### src/rtl/axis_loopback_fifo.sv
`default_nettype none
// +----------------------------------------------------------------------+
// | axis_loopback_fifo : AXI4-Stream loopback FIFO, optional packet mode |
// | Rev 1.0                                                              |
// +----------------------------------------------------------------------+
module axis_loopback_fifo #(
  parameter int DATA_WIDTH  = 32,
  parameter int KEEP_WIDTH  = DATA_WIDTH / 8,
  parameter int DEPTH       = 16,
  parameter int PACKET_MODE = 1
) (
  input  logic                    axi_aclk,
  input  logic                    axi_resetn,
  input  logic [DATA_WIDTH-1:0]   s_axis_tdata,
  input  logic [KEEP_WIDTH-1:0]   s_axis_tkeep,
  input  logic                    s_axis_tvalid,
  output logic                    s_axis_tready,
  input  logic                    s_axis_tlast,
  output logic [DATA_WIDTH-1:0]   m_axis_tdata,
  output logic [KEEP_WIDTH-1:0]   m_axis_tkeep,
  output logic                    m_axis_tvalid,
  input  logic                    m_axis_tready,
  output logic                    m_axis_tlast,
  output logic [$clog2(DEPTH):0]  occupancy,
  output logic [$clog2(DEPTH):0]  pkt_count,
  output logic                    keep_err
);

  localparam int c_AW = $clog2(DEPTH);
  localparam int c_EW = DATA_WIDTH + KEEP_WIDTH + 1;
  localparam logic [c_AW:0] c_ONE  = {{c_AW{1'b0}}, 1'b1};
  localparam logic [c_AW:0] c_FULL = {1'b1, {c_AW{1'b0}}};

  logic [c_EW-1:0] mem_q [DEPTH];
  logic [c_AW:0]   wr_ptr_q;
  logic [c_AW:0]   rd_ptr_q;
  logic [c_AW:0]   occ_q;
  logic [c_AW:0]   occ_d;
  logic [c_AW:0]   pkt_q;
  logic [c_AW:0]   pkt_d;
  logic            keep_err_q;

  logic            full;
  logic            push;
  logic            pop;
  logic            push_last;
  logic            pop_last;
  logic            bad_keep;
  logic            out_valid;
  logic [c_EW-1:0] head;

  // Ready depends only on registered occupancy, so a pop never frees a slot in the same cycle.
  assign full          = (occ_q == c_FULL);
  assign s_axis_tready = axi_resetn & ~full;
  assign push          = s_axis_tvalid & s_axis_tready;
  assign pop           = out_valid & m_axis_tready;
  assign push_last     = push & s_axis_tlast;
  assign pop_last      = pop & m_axis_tlast;

  assign head          = mem_q[rd_ptr_q[c_AW-1:0]];
  assign {m_axis_tlast, m_axis_tkeep, m_axis_tdata} = head;
  assign m_axis_tvalid = out_valid;

  assign bad_keep  = (s_axis_tkeep == '0) | (~s_axis_tlast & (s_axis_tkeep != '1));
  assign occupancy = occ_q;
  assign pkt_count = pkt_q;
  assign keep_err  = keep_err_q;

  always_ff @(posedge axi_aclk) begin
    if (push) begin
      mem_q[wr_ptr_q[c_AW-1:0]] <= {s_axis_tlast, s_axis_tkeep, s_axis_tdata};
    end
  end

  always_comb begin
    occ_d = occ_q;
    if (push && !pop) begin
      occ_d = occ_q + c_ONE;
    end else if (!push && pop) begin
      occ_d = occ_q - c_ONE;
    end
  end

  always_comb begin
    pkt_d = pkt_q;
    if (push_last && !pop_last) begin
      pkt_d = pkt_q + c_ONE;
    end else if (!push_last && pop_last) begin
      pkt_d = pkt_q - c_ONE;
    end
  end

  always_ff @(posedge axi_aclk or negedge axi_resetn) begin
    if (!axi_resetn) begin
      wr_ptr_q   <= '0;
      rd_ptr_q   <= '0;
      occ_q      <= '0;
      pkt_q      <= '0;
      keep_err_q <= 1'b0;
    end else begin
      if (push) begin
        wr_ptr_q <= wr_ptr_q + c_ONE;
      end
      if (pop) begin
        rd_ptr_q <= rd_ptr_q + c_ONE;
      end
      occ_q <= occ_d;
      pkt_q <= pkt_d;
      if (push && bad_keep) begin
        keep_err_q <= 1'b1;
      end
    end
  end

  generate
    if (PACKET_MODE != 0) begin : g_pkt
      typedef enum logic [0:0] {
        ST_HOLD = 1'b0,
        ST_SEND = 1'b1
      } state_t;

      state_t state_q;

      // A full FIFO releases output even without tlast so oversize packets cannot deadlock.
      always_ff @(posedge axi_aclk or negedge axi_resetn) begin
        if (!axi_resetn) begin
          state_q <= ST_HOLD;
        end else begin
          case (state_q)
            ST_HOLD: if ((pkt_q != '0) || full) state_q <= ST_SEND;
            ST_SEND: if (pop_last) state_q <= ST_HOLD;
            default: state_q <= ST_HOLD;
          endcase
        end
      end

      assign out_valid = (state_q == ST_SEND) && (occ_q != '0);
    end else begin : g_cut
      assign out_valid = (occ_q != '0);
    end
  endgenerate

endmodule
`default_nettype wire
### config.mk
export PLATFORM = asap7
export DESIGN_NAME = axis_loopback_fifo
export DESIGN_NICKNAME = d
export VERILOG_FILES = /design/src/rtl/axis_loopback_fifo.sv
export SDC_FILE = /design/constraint.sdc
export NUM_CORES = 1
export LEC_CHECK = 0
export BUFFER_PORTS_ARGS = -buffer_cell BUFx4_ASAP7_75t_R
export CAP_MARGIN = 0
export CORE_MARGIN = 1
export CORE_UTILIZATION = 30
export CORNER = BC
export DETAILED_ROUTE_END_ITERATION = 12
export PLACE_DENSITY_LB_ADDON = 0.08
export SYNTH_ARGS = -nofsm -noshare
export SYNTH_HDL_FRONTEND = slang
export SYNTH_SLANG_ARGS = --single-unit
export TNS_END_PERCENT = 5
### constraint.sdc
# times in ps, capacitances in fF
create_clock -name axi_aclk -period 350 [get_ports axi_aclk]
set_clock_uncertainty 20 [all_clocks]
set_input_delay 35 -clock axi_aclk [delete_from_list [all_inputs] [get_ports axi_aclk]]
set_output_delay 35 -clock axi_aclk [all_outputs]
set_load 3 [all_outputs]
==> results of run 1 <==
[routing by layer]
layer  track usage (%)  wire, um
M7                   0         0
M5                1.15       175
M2                21.8      5230
M6                   0         0
M3                18.4      5840
M4                1.28       646
[worst max path at each step]
stage                             from          endpoint  slack [ps]
after global routing       rd_ptr_q[1]  m_axis_tdata[18]         -35
after CTS                  rd_ptr_q[0]  m_axis_tdata[10]         -22
after floorplan           occupancy[2]      pkt_count[3]          45
after detailed placement   rd_ptr_q[1]      pkt_count[3]          27
after global placement     rd_ptr_q[1]      pkt_count[3]          28
final                      rd_ptr_q[1]  m_axis_tdata[18]         -25
[power by group]
group	internal, mW	switching (mW)
Clock	1.21	1.00
Sequential	5.12	1.04
Combinational	4.67	3.65
Total	11.0	5.70
[flip-flops by register name (all words and copies together), names as in the netlist]
register and cells:
occupancy 5, pkt_count 5, keep_err 1, wr_ptr_q 4, g_pkt.state_q 1, mem_q 592
rd_ptr_q 4
[logic make-up (layout without fill, tap and decap cells)]
logic type | after synthesis | in the layout | synth area share (%)
other | 1 | 20 | 0.0104
DFF | 612 | 612 | 43.0
and+or+nand+nor | 1083 | 1083 | 22.7
adders and majority gates | 4 | 4 | 0.177
xor gates and xnor gates | 14 | 14 | 0.536
AOI/OAI and AO/OA | 1055 | 1055 | 25.0
buffers and inverters | 559 | 701 | 8.55
[Yosys cell counts (all sizes together) (2+ instances only)]
| library cell | n | area (um^2) |
|---|---|---|
| AO33 | 2 | 0.292 |
| OR2 | 39 | 3.41 |
| AO21 | 604 | 52.8 |
| DFFHQN | 592 | 173 |
| XNOR2 | 14 | 2.25 |
| OAI21 | 37 | 4.32 |
| NAND2 | 320 | 28.0 |
| AND2 | 60 | 5.25 |
| DFFASRHQN | 20 | 7.58 |
| NAND3 | 2 | 0.321 |
| OR3 | 102 | 8.94 |
| AND3 | 61 | 5.37 |
| INV | 259 | 11.4 |
| AOI211 | 9 | 1.57 |
| FA | 3 | 0.612 |
| AO211 | 8 | 1.87 |
| AND4 | 9 | 0.919 |
| AOI21 | 4 | 0.467 |
| OA211 | 236 | 27.5 |
| OA33 | 2 | 0.292 |
| NOR2 | 487 | 42.6 |
| BUF | 300 | 24.5 |
| OA21 | 150 | 15.3 |
| AND5 | 2 | 0.233 |
[stage by stage]
| step | util [%] | hold WS (ps) |
|---|---|---|
| after floorplan | - | -1.90 |
| after global placement | 30.8 | 22.3 |
| after detailed placement | 30.8 | 22.8 |
| after CTS | 33.2 | 0.106 |
| after global routing | 33.5 | 1.11 |
| final | 33.5 | 6.67 |
[final cells by class]
cell class	instances	area, um^2	area share [%]
well taps	346	10.1	2.17
flip-flops and latches	612	180	38.7
repair buffers	379	42.7	9.19
inverters	259	11.5	2.48
multi-input cells	2156	204	43.9
clock buffers	59	15.1	3.24
clock inverters	4	0.627	0.135
tie cells	20	0.875	0.188
[what timing repair did]
action / in CTS / in global routing
hold buffers: 133 / 1
gates resized for setup: 118 / 49
cloned: 17 / 9
setup buffers: 12 / 4
endpoints found under the setup margin: 37 / 38
endpoints found under the hold margin: 620 / 1
pin swaps: 48 / 24
[tightest hold or removal path, cell delays in order]
cell and delay [ps]:
BUFx2 10, BUFx4 17, BUFx2 25, AO21x1 22
==> impl_summary.md, run 1 <==
STA
The final critical-path setup slack is -25.3 ps. The final hold violation count is 0. The timing-limited maximum frequency is 2.66 GHz. The final critical delay including setup and external delays is 375 ps. Setup violations remaining at the end of the flow were counted as 37. Summed over all failing endpoints, the final setup total negative slack is -485 ps. Setup repair after global routing could not meet its margin everywhere. Headroom to the max-slew limit came out at 60.6%. The post-route fraction of the period consumed by the critical path is 107%.

The slew of the pin with the lowest slew margin is 126 ps. The max-slew violation count is 0.

Placed design
The total of buffers placed on input and output ports is 90. The placer congestion estimate is 0.538. The half-perimeter wire length of the detailed placement result is 6850 um.

The placement-stage cell area is 428 um^2. The total instance count after detailed placement is 3596. Before CTS, the worst setup slack after placement is 27.1 ps.

Clocking
The deepest level of the CTS H-tree is 2. The root buffer cell is BUFx8. The clock drives 612 sinks. The clock-pin slew of the registers on the worst-case setup and hold paths is 13 ps. Counting along the longest clock path gives a buffer depth of 3. Buffers inserted during clock tree synthesis total 36. At the later pin of the worst-skew pair, clock insertion delay measures 74 ps. The TritonCTS clock tree is built.

Floorplan
The core footprint is 1390 um^2. The overall die width is 39.4 um. The overall die height is 39.4 um. The cell row count is 138. The initial standard-cell utilization of the core is 30.1%. The I/O pin total is 91. The die footprint is 1550 um^2.

Setup path
The type of element launching the critical path is a flip-flop. The capturing point of the worst reg2reg path is pkt_count[3]. The launching point of the worst reg2reg path is rd_ptr_q[1]. The total number of cells along the worst setup path is 7. Along the worst path, the maximum fanout reaches 39.

On the worst path, the slowest cell contributes a delay of 49 ps. The worst register-to-register path has a depth of 13. Grouping stages by cell kind, the critical path spends the most delay in buffers and inverters. The kind of critical path is reg -> out. The type of element capturing the critical path is an output port. The critical path goes through BUFx6f, BUFx10, OA211x2, OR3x1, AND3x1, OR2x2, BUFx4.

Across all register-to-register paths, the minimum setup slack is 0.5 ps. The critical path arrival is 320 ps. The cell type of the slowest stage on the worst timing path is DFFASRHQNx1. The endpoint required time on the critical path is 295 ps. The count of buffering cells on the critical path with inverters included is 3.

Power
Overall power consumption after layout is estimated at 16.7 mW. The power per standard cell area is 35900 nW/um^2. Summed over all cells, the static leakage comes to 288 nW. The worst IR drop on VDD is 0.00838 V.

Cells and area
The share of final-layout standard cells stronger than drive strength 1 is 27.9%. The count of antenna diodes in the layout is 0. From synthesis to final layout, the design area changed by 11.0%.

After filler insertion, the fill cell instance count of the layout stands at 6482. The top cell types in the final layout, fill and taps aside, are AO21x1, DFFHQNx1, NOR2x1. The filler-free cell count of the finished design is 3835. Leaving out fill and tap cells, the most frequent cell in the layout is AO21x1. After routing the design area is 465 um^2. After the last flow step, the layout net total stands at 3508.

Routing
The starting DRC count in detailed routing is 633. Wires add up to 11900 um. In this run the remaining antenna-violating nets after routing total 0. In the routed layout, each cell is associated on average with a via count of 7.68.

The detailed-route wire length per cell is 3.10 um. The total DRC errors in the routed layout is 0. The final route contains 29500 vias.

The pre-antenna-repair detailed-routing pass consisted of 4 iterations.

Global routing
The total overflow left after global routing is 0. Global routing used 8.80% of the available tracks. The wire length of the first global-routing pass is 16700 um. The via count of the first global-routing pass is 26000. Entering global routing, the biggest net connects 49 pins.

Logic synthesis
The leading register cell type out of synthesis is DFFHQNx1. The register bit count reported by yosys is 612. In this run the mean area of a mapped cell was 0.126 um^2. After technology mapping, the gate count stands at 3328. For this run, the number of Yosys warnings is 1. The total standard cell area after synthesis is 419 um^2. After synthesis, the share of flip-flops with an asynchronous set or reset is 3.27%. The number of unique standard cell types used by synthesis is 36. The sequential-to-total area share from yosys stat is 43.0%.

Outcome
The flow ran to the end, but the final reports show violations. The final reports fail on negative setup slack.

Min path
The min-delay analysis places its worst path in the category in -> reg. The cell count of the worst hold path is 4. The path with the worst hold slack has its endpoint at mem_q[8][16]. The worst min-delay path startpoint is s_axis_tdata[16].

Flow run
The number of max-cap violations is 0.
Note: power is estimated with default switching activity, not from simulation.
==> run 2: changes to the inputs <==
- GPL_TIMING_DRIVEN: not set -> 0
- MAX_ROUTING_LAYER: not set -> M5
==> run 2 against run 1 <==
Effect of this change:
- the flow still finishes with violations (negative setup slack)
- routed wire length increased by 38%
- utilization increased by 0.56 points
- global-route usage increased by 7.0 points
- final cell count increased by 5.2%
- sequential share of layout area decreased by 0.64 points
- fmax decreased by 2.8%
- power increased by 3.2%
==> impl_summary.md, run 2 (synthesis results as in run 1) <==
Outcome
The run finished, with violations left. The checks that failed: negative setup slack.

Cells and area
The core occupancy in the finished layout is 34.0% (+0.56 points). The share of final-layout standard cells stronger than drive strength 1 is 31.6% (+3.7 points). Leaving out fill and tap cells, the most frequent cell in the layout is AO21x1. In the layout the commonest cells are AO21x1, DFFHQNx1, NOR2x1.

The number of nets in the final layout is 3708 (+5.7%). The number of flip-flops under the largest register name is 592 (unchanged). The number of fill cells in the layout was 6913 (+6.6%).

The filler-free cell count of the finished design is 4033 (+5.2%). The count of antenna diodes in the layout is 0 (unchanged). The signed area change from the synthesized netlist to the final layout is 12.8%.

Power
The relative contribution of sequential cells to total power is 35.9% (-1.0 points). The power per standard cell area is 36400 nW/um^2 (+1.5%). The share of power burned in the clock network is 12.4% (-0.8 points).

The worst IR drop on VDD was 0.0117 V (+40%). The internal power of the cells was 10.8 mW (-1.6%). The combinational share of power is 51.8% (+1.9 points). The reported leakage power was 291 nW (+0.99%). The reported net switching power is 6.40 mW (+12%). The net switching fraction of the power is 37.2% (+3.0 points).

Global routing
The via count of the first global-routing pass came to 27000 (+3.8%). The wire length of the first global-routing pass is 21400 um (+28%). The largest net degree at the start of global routing is 24 (-51%).

The final global-route overflow total is 0 (unchanged). The overall fraction of global-route tracks in use is 15.8% (+7.0 points).

Flow run
The number of max-cap violations was 0 (unchanged).

Routing
The starting DRC count in detailed routing is 672 (+6.2%). The total DRC errors in the routed layout came to 0 (unchanged). The number of iterations in the first detailed-routing pass came to 4 (unchanged).

The routed via count divided by cell count came to 8.15 (+6.0%). The detailed-route wire length per cell is 4.07 um (+31%). The number of vias in the routed layout is 32900 (+11%).

The number of nets with antenna violations after routing is 0 (unchanged). The routed wire length is 16400 um (+38%).

Floorplan
The cell row count was 138 (unchanged). The I/O pin total is 91 (unchanged). The overall die width is 39.4 um (unchanged). The core footprint is 1390 um^2 (unchanged). The initial standard-cell utilization of the core is 30.1% (unchanged). The overall die height was 39.4 um (unchanged).

The die footprint came to 1550 um^2 (unchanged).

Setup path
The worst setup path startpoint is rd_ptr_q[1]. The highest fanout seen on the critical path is 10 (-74%). The kind of critical path is reg -> out. The slowest stage of the critical path is the DFFASRHQNx1 cell. Walking the worst path, the cells encountered are INVx2, BUFx4f, BUFx4f, OA211x2, OR3x1, AND3x1, AO21x1, BUFx4. The total number of cells along the worst setup path came to 8 (+1). The cell count of the worst reg-to-reg path is 10 (-3). The critical path's most frequent cell is BUFx4f. The endpoint required time on the critical path came to 295 ps (about the same).

The reg2reg setup slack is 13 ps (+13 ps). The count of buffering cells on the critical path with inverters included is 4 (+1). STA classifies the critical path endpoint as an output port. In this run the critical register-to-register path is launched from occupancy[2]. The worst register-to-register path ends at pkt_count[3]. The kind of cell with the highest combined delay along the critical path is buffers and inverters. The critical path arrival is 331 ps (+11 ps).

The delay of the slowest cell on the worst path is 48 ps (about the same). STA classifies the critical path startpoint as a flip-flop.

Clocking
The total CTS buffers was 36 (unchanged). Clock tree synthesis selected as its root buffer the cell BUFx8. The clock insertion delay at the later pin of the skew report is 77 ps (+3 ps). The maximum clock path buffer count was 3 (unchanged). The deepest level of the CTS H-tree is 2 (unchanged).

The clock-pin slew of the registers on the worst-case setup and hold paths is 14 ps (about the same). The number of sinks on the clock net is 612 (unchanged). The TritonCTS clock tree is built.

Min path
The worst min-delay path startpoint is s_axis_tdata[21]. The cell count of the worst hold path came to 5 (+1). The tightest min-delay check is of the in -> reg type.

The terminating pin of the worst hold path is mem_q[13][21].

STA
The post-route fraction of the period consumed by the critical path is 110% (+3.1 points). The max-slew violation count is 0 (unchanged). Setup repair after global routing could not meet its margin everywhere. The timing-limited maximum frequency is 2.59 GHz (-2.8%). The final hold violation count was 0 (unchanged). The final critical delay including setup and external delays is 386 ps (+10.8 ps).

The relative slew slack came to 77.2% (+17 points). The final critical-path setup slack is -36.0 ps (-10.8 ps). The slew of the pin with the lowest slew margin is 73.0 ps (-53.0 ps). The number of endpoints failing setup at the final stage is 36 (-2.7%).

Placed design
The half-perimeter wire length of the detailed placement result is 11700 um (+71%). The total instance count after detailed placement is 3780 (+5.1%). The total of buffers placed on input and output ports was 87 (-3.3%). The placer congestion estimate is 0.660 (+23%). The post-placement setup slack is -4.26 ps (-31.3 ps).
run 2: cell types whose count changed in the layout (fill, tap and decap cells not counted), moves of 3 or more:
cell,previous run,this run
BUFx16f,37,32
BUFx12,8,5
BUFx6f,53,49
AND2x2,52,60
BUFx4f,25,48
BUFx2,138,331
BUFx12f,29,9
AND2x4,8,0
AND4x2,3,0
BUFx3,60,82
AND4x1,6,9
BUFx4,78,72
run 2: routing by layer:
layer	wire, um	vias up	share of wire (%)	track usage (%)
M7	0	-	0	-
M6	0	0	0	-
M5	277	0	1.7	1.51
M4	1150	207	7.0	2.53
M3	7840	1714	48	24.6
M2	7130	19300	43	30.4
M1	-	11600	-	-
run 2: final cells by class:
type / count / area (um^2) / share of cell area, %
inverters: 259 / 11.4 / 2.42
multi-input cells: 2156 / 203 / 43.0
flip-flops and latches: 612 / 180 / 38.1
well taps: 346 / 10.1 / 2.13
repair buffers: 279 / 23.7 / 5.02
clock buffers: 55 / 13.9 / 2.93
plain buffers: 300 / 28.9 / 6.11
clock inverters: 6 / 0.744 / 0.157
tie cells: 20 / 0.875 / 0.185
run 2: through the flow:
stage | instance area, um^2 | hold WS (ps) | power [mW] | setup TNS (ps)
2_1_floorplan | 420 | -1.90 | 12.6 | 0
3_3_place_gp | 439 | 23.3 | 14.6 | -12.5
3_5_place_dp | 439 | 23.3 | 14.6 | -8.96
4_1_cts | 472 | 0.191 | 17.1 | -989
5_1_grt | 473 | 2.51 | 17.6 | -1353
6_report | 473 | 6.36 | 17.2 | -977
run 2: worst max-delay path by stage:
stage	end	slack [ps]
final	m_axis_tdata[19]	-36
after global routing	m_axis_tkeep[3]	-45
after CTS	m_axis_tkeep[0]	-31
after detailed placement	m_axis_tdata[12]	-4
after global placement	m_axis_tdata[12]	-6
after floorplan	pkt_count[3]	45
run 2: timing repair:
item | 4_1_cts | 5_1_grt
hold buffers | 185 | 0
resized for setup | 180 | 25
setup buffers | 6 | 0
setup endpoints to repair | 36 | 36
hold endpoints to repair | 611 | 0
pin swaps | 18 | 7
cloned | 1 | 0
run 2: tightest hold or removal path, stage by stage:
cell and delay [ps]:
BUFx2 10, BUFx2 12, BUFx4 17, BUFx2 20, AO21x1 18
run 2: power by group through the flow:
stage	Sequential [mW]	Clock, mW	Combinational [mW]
global route	6.25	2.22	9.17
finish	6.18	2.13	8.92
floorplan	6.15	0	6.44
CTS	6.18	2.14	8.81
global placement	6.28	0	8.35
detailed placement	6.27	0	8.36
==> run 3: changes to the inputs <==
- CORE_ASPECT_RATIO: not set -> 0.9
- SETUP_SLACK_MARGIN: not set -> 2.0
==> run 3 against run 2 <==
Effect of this change:
- the flow still finishes with violations (negative setup slack)
- clock-buffer cell count rose by 3
- critical path depth did not move
- routed wire length rose by 0.67%
- sequential power barely moved
- setup slack improved by 12 ps
- register-to-register slack got worse by 5 ps
- power rose by 1.6%
- non-clock buffer count rose by 2
- first-iteration DRC count rose by 11%
- die area barely moved
- critical path type unchanged
- critical endpoint is now m_axis_tdata[27]
- highest routed layer unchanged
==> impl_summary.md, run 3 (synthesis results as in run 1) <==
Outcome
The flow ran to the end, but the final reports show violations. The checks that failed: negative setup slack.

Power
The power per standard cell area was 36700 nW/um^2 (+0.92%). The overall power is 17.5 mW (+1.6%). The reported leakage power is 295 nW (+1.4%). The worst IR drop on VDD is 0.00829 V (-29%).

Clocking
The total CTS buffers was 37 (+2.8%). TritonCTS built the clock tree. The number of sinks on the clock net came to 612 (unchanged).

The clock-pin slew of the registers on the worst-case setup and hold paths came to 15 ps (about the same). The clock insertion delay at the later pin of the skew report was 74 ps (-4 ps). The maximum clock path buffer count came to 3 (unchanged).

The deepest level of the CTS H-tree is 2 (unchanged). The tree is rooted in a BUFx8.

Routing
The wire length on M2 is 7330 um (+2.8%). The starting DRC count in detailed routing is 744 (+11%). The number of nets with antenna violations after routing is 0 (unchanged).

The highest metal layer with signal wires is M5. The routed length on M3 was 7750 um (-1.1%). The number of iterations in the first detailed-routing pass came to 4 (unchanged). The routed wire length is 16500 um (+0.67%).

The total DRC errors in the routed layout is 0 (unchanged). The detailed-routed wire length on M4 is 1160 um (+0.87%). The number of vias in the routed layout is 32600 (-0.86%). The detailed-route wire length per cell is 4.11 um (+1.0%).

The routed via count divided by cell count is 8.10 (-0.54%).

Global routing
The wire length of the first global-routing pass was 21600 um (+0.97%). The largest net degree at the start of global routing is 24 (unchanged). The via count of the first global-routing pass is 27000 (-0.13%). The final global-route overflow total is 0 (unchanged). The overall fraction of global-route tracks in use is 16.1% (+0.31 points).

Placed design
The placer congestion estimate is 0.666 (+0.91%). The total of buffers placed on input and output ports is 87 (unchanged). The total instance count after detailed placement is 3762 (-0.48%).

The half-perimeter wire length of the detailed placement result is 11700 um (about the same). The placement-stage cell area was 438 um^2 (-0.12%).

Setup path
The delay of the slowest cell on the worst path is 49 ps (about the same). The critical path arrival is 319 ps (-12 ps). The cell count of the worst reg-to-reg path is 12 (+2). The cell type of the slowest stage on the worst timing path is DFFASRHQNx1. The highest fanout seen on the critical path is 10 (unchanged). The type of element capturing the critical path is an output port. The endpoint required time on the critical path is 295 ps (about the same). The type of element launching the critical path is a flip-flop. The critical path goes through INVx2, BUFx6f, BUFx4f, OA211x2, OR3x1, AND3x1, OR2x2, BUFx4. The kind of critical path is reg -> out. The startpoint identified for the worst register-to-register timing path is rd_ptr_q[1].

Tracing the worst setup path back leads to its startpoint at rd_ptr_q[1].

Cells and area
The number of flip-flops under the largest register name was 592 (unchanged). The design area came to 476 um^2 (+0.64%). The core occupancy in the finished layout came to 34.2% (+0.17 points). The filler-free cell count of the finished design came to 4020 (-0.32%). The signed area change from the synthesized netlist to the final layout is 13.6%. The multi-input combinational cell area came to 203 um^2 (about the same). The count of antenna diodes in the layout is 0 (unchanged).

The number of fill cells in the layout is 6870 (-0.62%). The top cell types in the final layout, fill and taps aside, are AO21x1, DFFHQNx1, NOR2x1. The share of final-layout standard cells stronger than drive strength 1 is 31.9% (+0.28 points). The sequential cell area in the final layout was 180 um^2 (unchanged). The library cell used most frequently in the layout, excluding fill and tap cells, is AO21x1. The number of nets in the final layout was 3711 (+0.081%).

STA
The post-route fraction of the period consumed by the critical path is 107% (-3.5 points). The setup total negative slack came to -650 ps (+328 ps). Setup repair after global routing could not meet its margin everywhere.

The slew of the pin with the lowest slew margin was 78.3 ps (+5.37 ps). The max-slew violation count is 0 (unchanged). The number of endpoints failing setup at the final stage is 36 (unchanged). The timing-limited maximum frequency came to 2.68 GHz (+3.3%). The final critical-path setup slack is -23.7 ps (+12.3 ps). The final hold violation count is 0 (unchanged). The final critical delay including setup and external delays came to 374 ps (-12.3 ps). The relative slew slack is 75.5% (-1.7 points).

Flow run
The number of max-cap violations is 0 (unchanged).

Floorplan
The overall die width is 41.4 um (+5.1%). The overall die height is 37.5 um (-4.9%). The die footprint came to 1550 um^2 (about the same). The core footprint was 1390 um^2 (+0.15%). The I/O pin total is 91 (unchanged). The initial standard-cell utilization of the core is 30.1% (-0.044 points).

The cell row count is 131 (-5.1%).

Min path
The cell count of the worst hold path is 5 (unchanged). The path class of the tightest hold or removal check is in -> reg. The worst min-delay path startpoint is s_axis_tdata[3].
==> run 3: cell types whose count changed in the layout (fill, tap and decap cells not counted), sizes merged <==
cell,delta
BUF,+5
CKINVDC,-1
INV,+1
==> run 3: final timing paths <==
check	slack (ps)	to
worst max-delay path	-24	m_axis_tdata[27]
worst min-delay path	6	mem_q[14][3]
worst max register to register	8	pkt_count[3]
worst min register to register	25	mem_q[10][9]
max in group asynchronous	272	wr_ptr_q[2]
min in group asynchronous	12	pkt_count[0]
==> run 3: stage by stage <==
step	hold WS [ps]	setup WS, ps
finish	6.11	-23.7
global route	2.24	-35.5
CTS	0.120	-23.1
detailed placement	22.3	-4.45
global placement	22.1	-4.17
floorplan	-1.90	44.5
==> run 3: report_power, final <==
part           internal, mW  switching [mW]
clock                  1.30            1.04
sequential             5.12            1.06
combinational          4.66            4.32
==> run 3: repair_timing <==
item,in CTS,in global routing
gates cloned,1,0
gates resized for setup,234,14
setup buffers,9,0
hold buffers,184,0
endpoints found under the setup margin,36,38
hold endpoints to repair,611,0
pin swaps,26,16
==> run 3: metal layers <==
layer	GRT usage, %	vias to the layer above
M4	2.98	187
M5	1.55	0
M2	31.0	19100
M6	-	0
M7	-	-
M1	-	11600
M3	24.7	1634
==> run 3: layout make-up <==
| class | count | area share [%] |
|---|---|---|
| Buffer | 300 | 6.41 |
| Clock buffer | 58 | 3.37 |
| Clock inverter | 6 | 0.110 |
| Inverter | 259 | 2.40 |
| Multi-Input combinational cell | 2156 | 42.7 |
| Sequential cell | 612 | 37.9 |
| Tap cell | 328 | 2.01 |
| Tie cell | 20 | 0.184 |
| Timing Repair Buffer | 281 | 4.97 |
==> run 3: worst max-delay path: cells and delay by family, from the launching register on <==
family	cells	cell delay (ps)
AO/OA/AOI/OAI	1	35
buffers and inverters	4	83
flip-flops	1	49
AND/OR/NAND/NOR	3	62
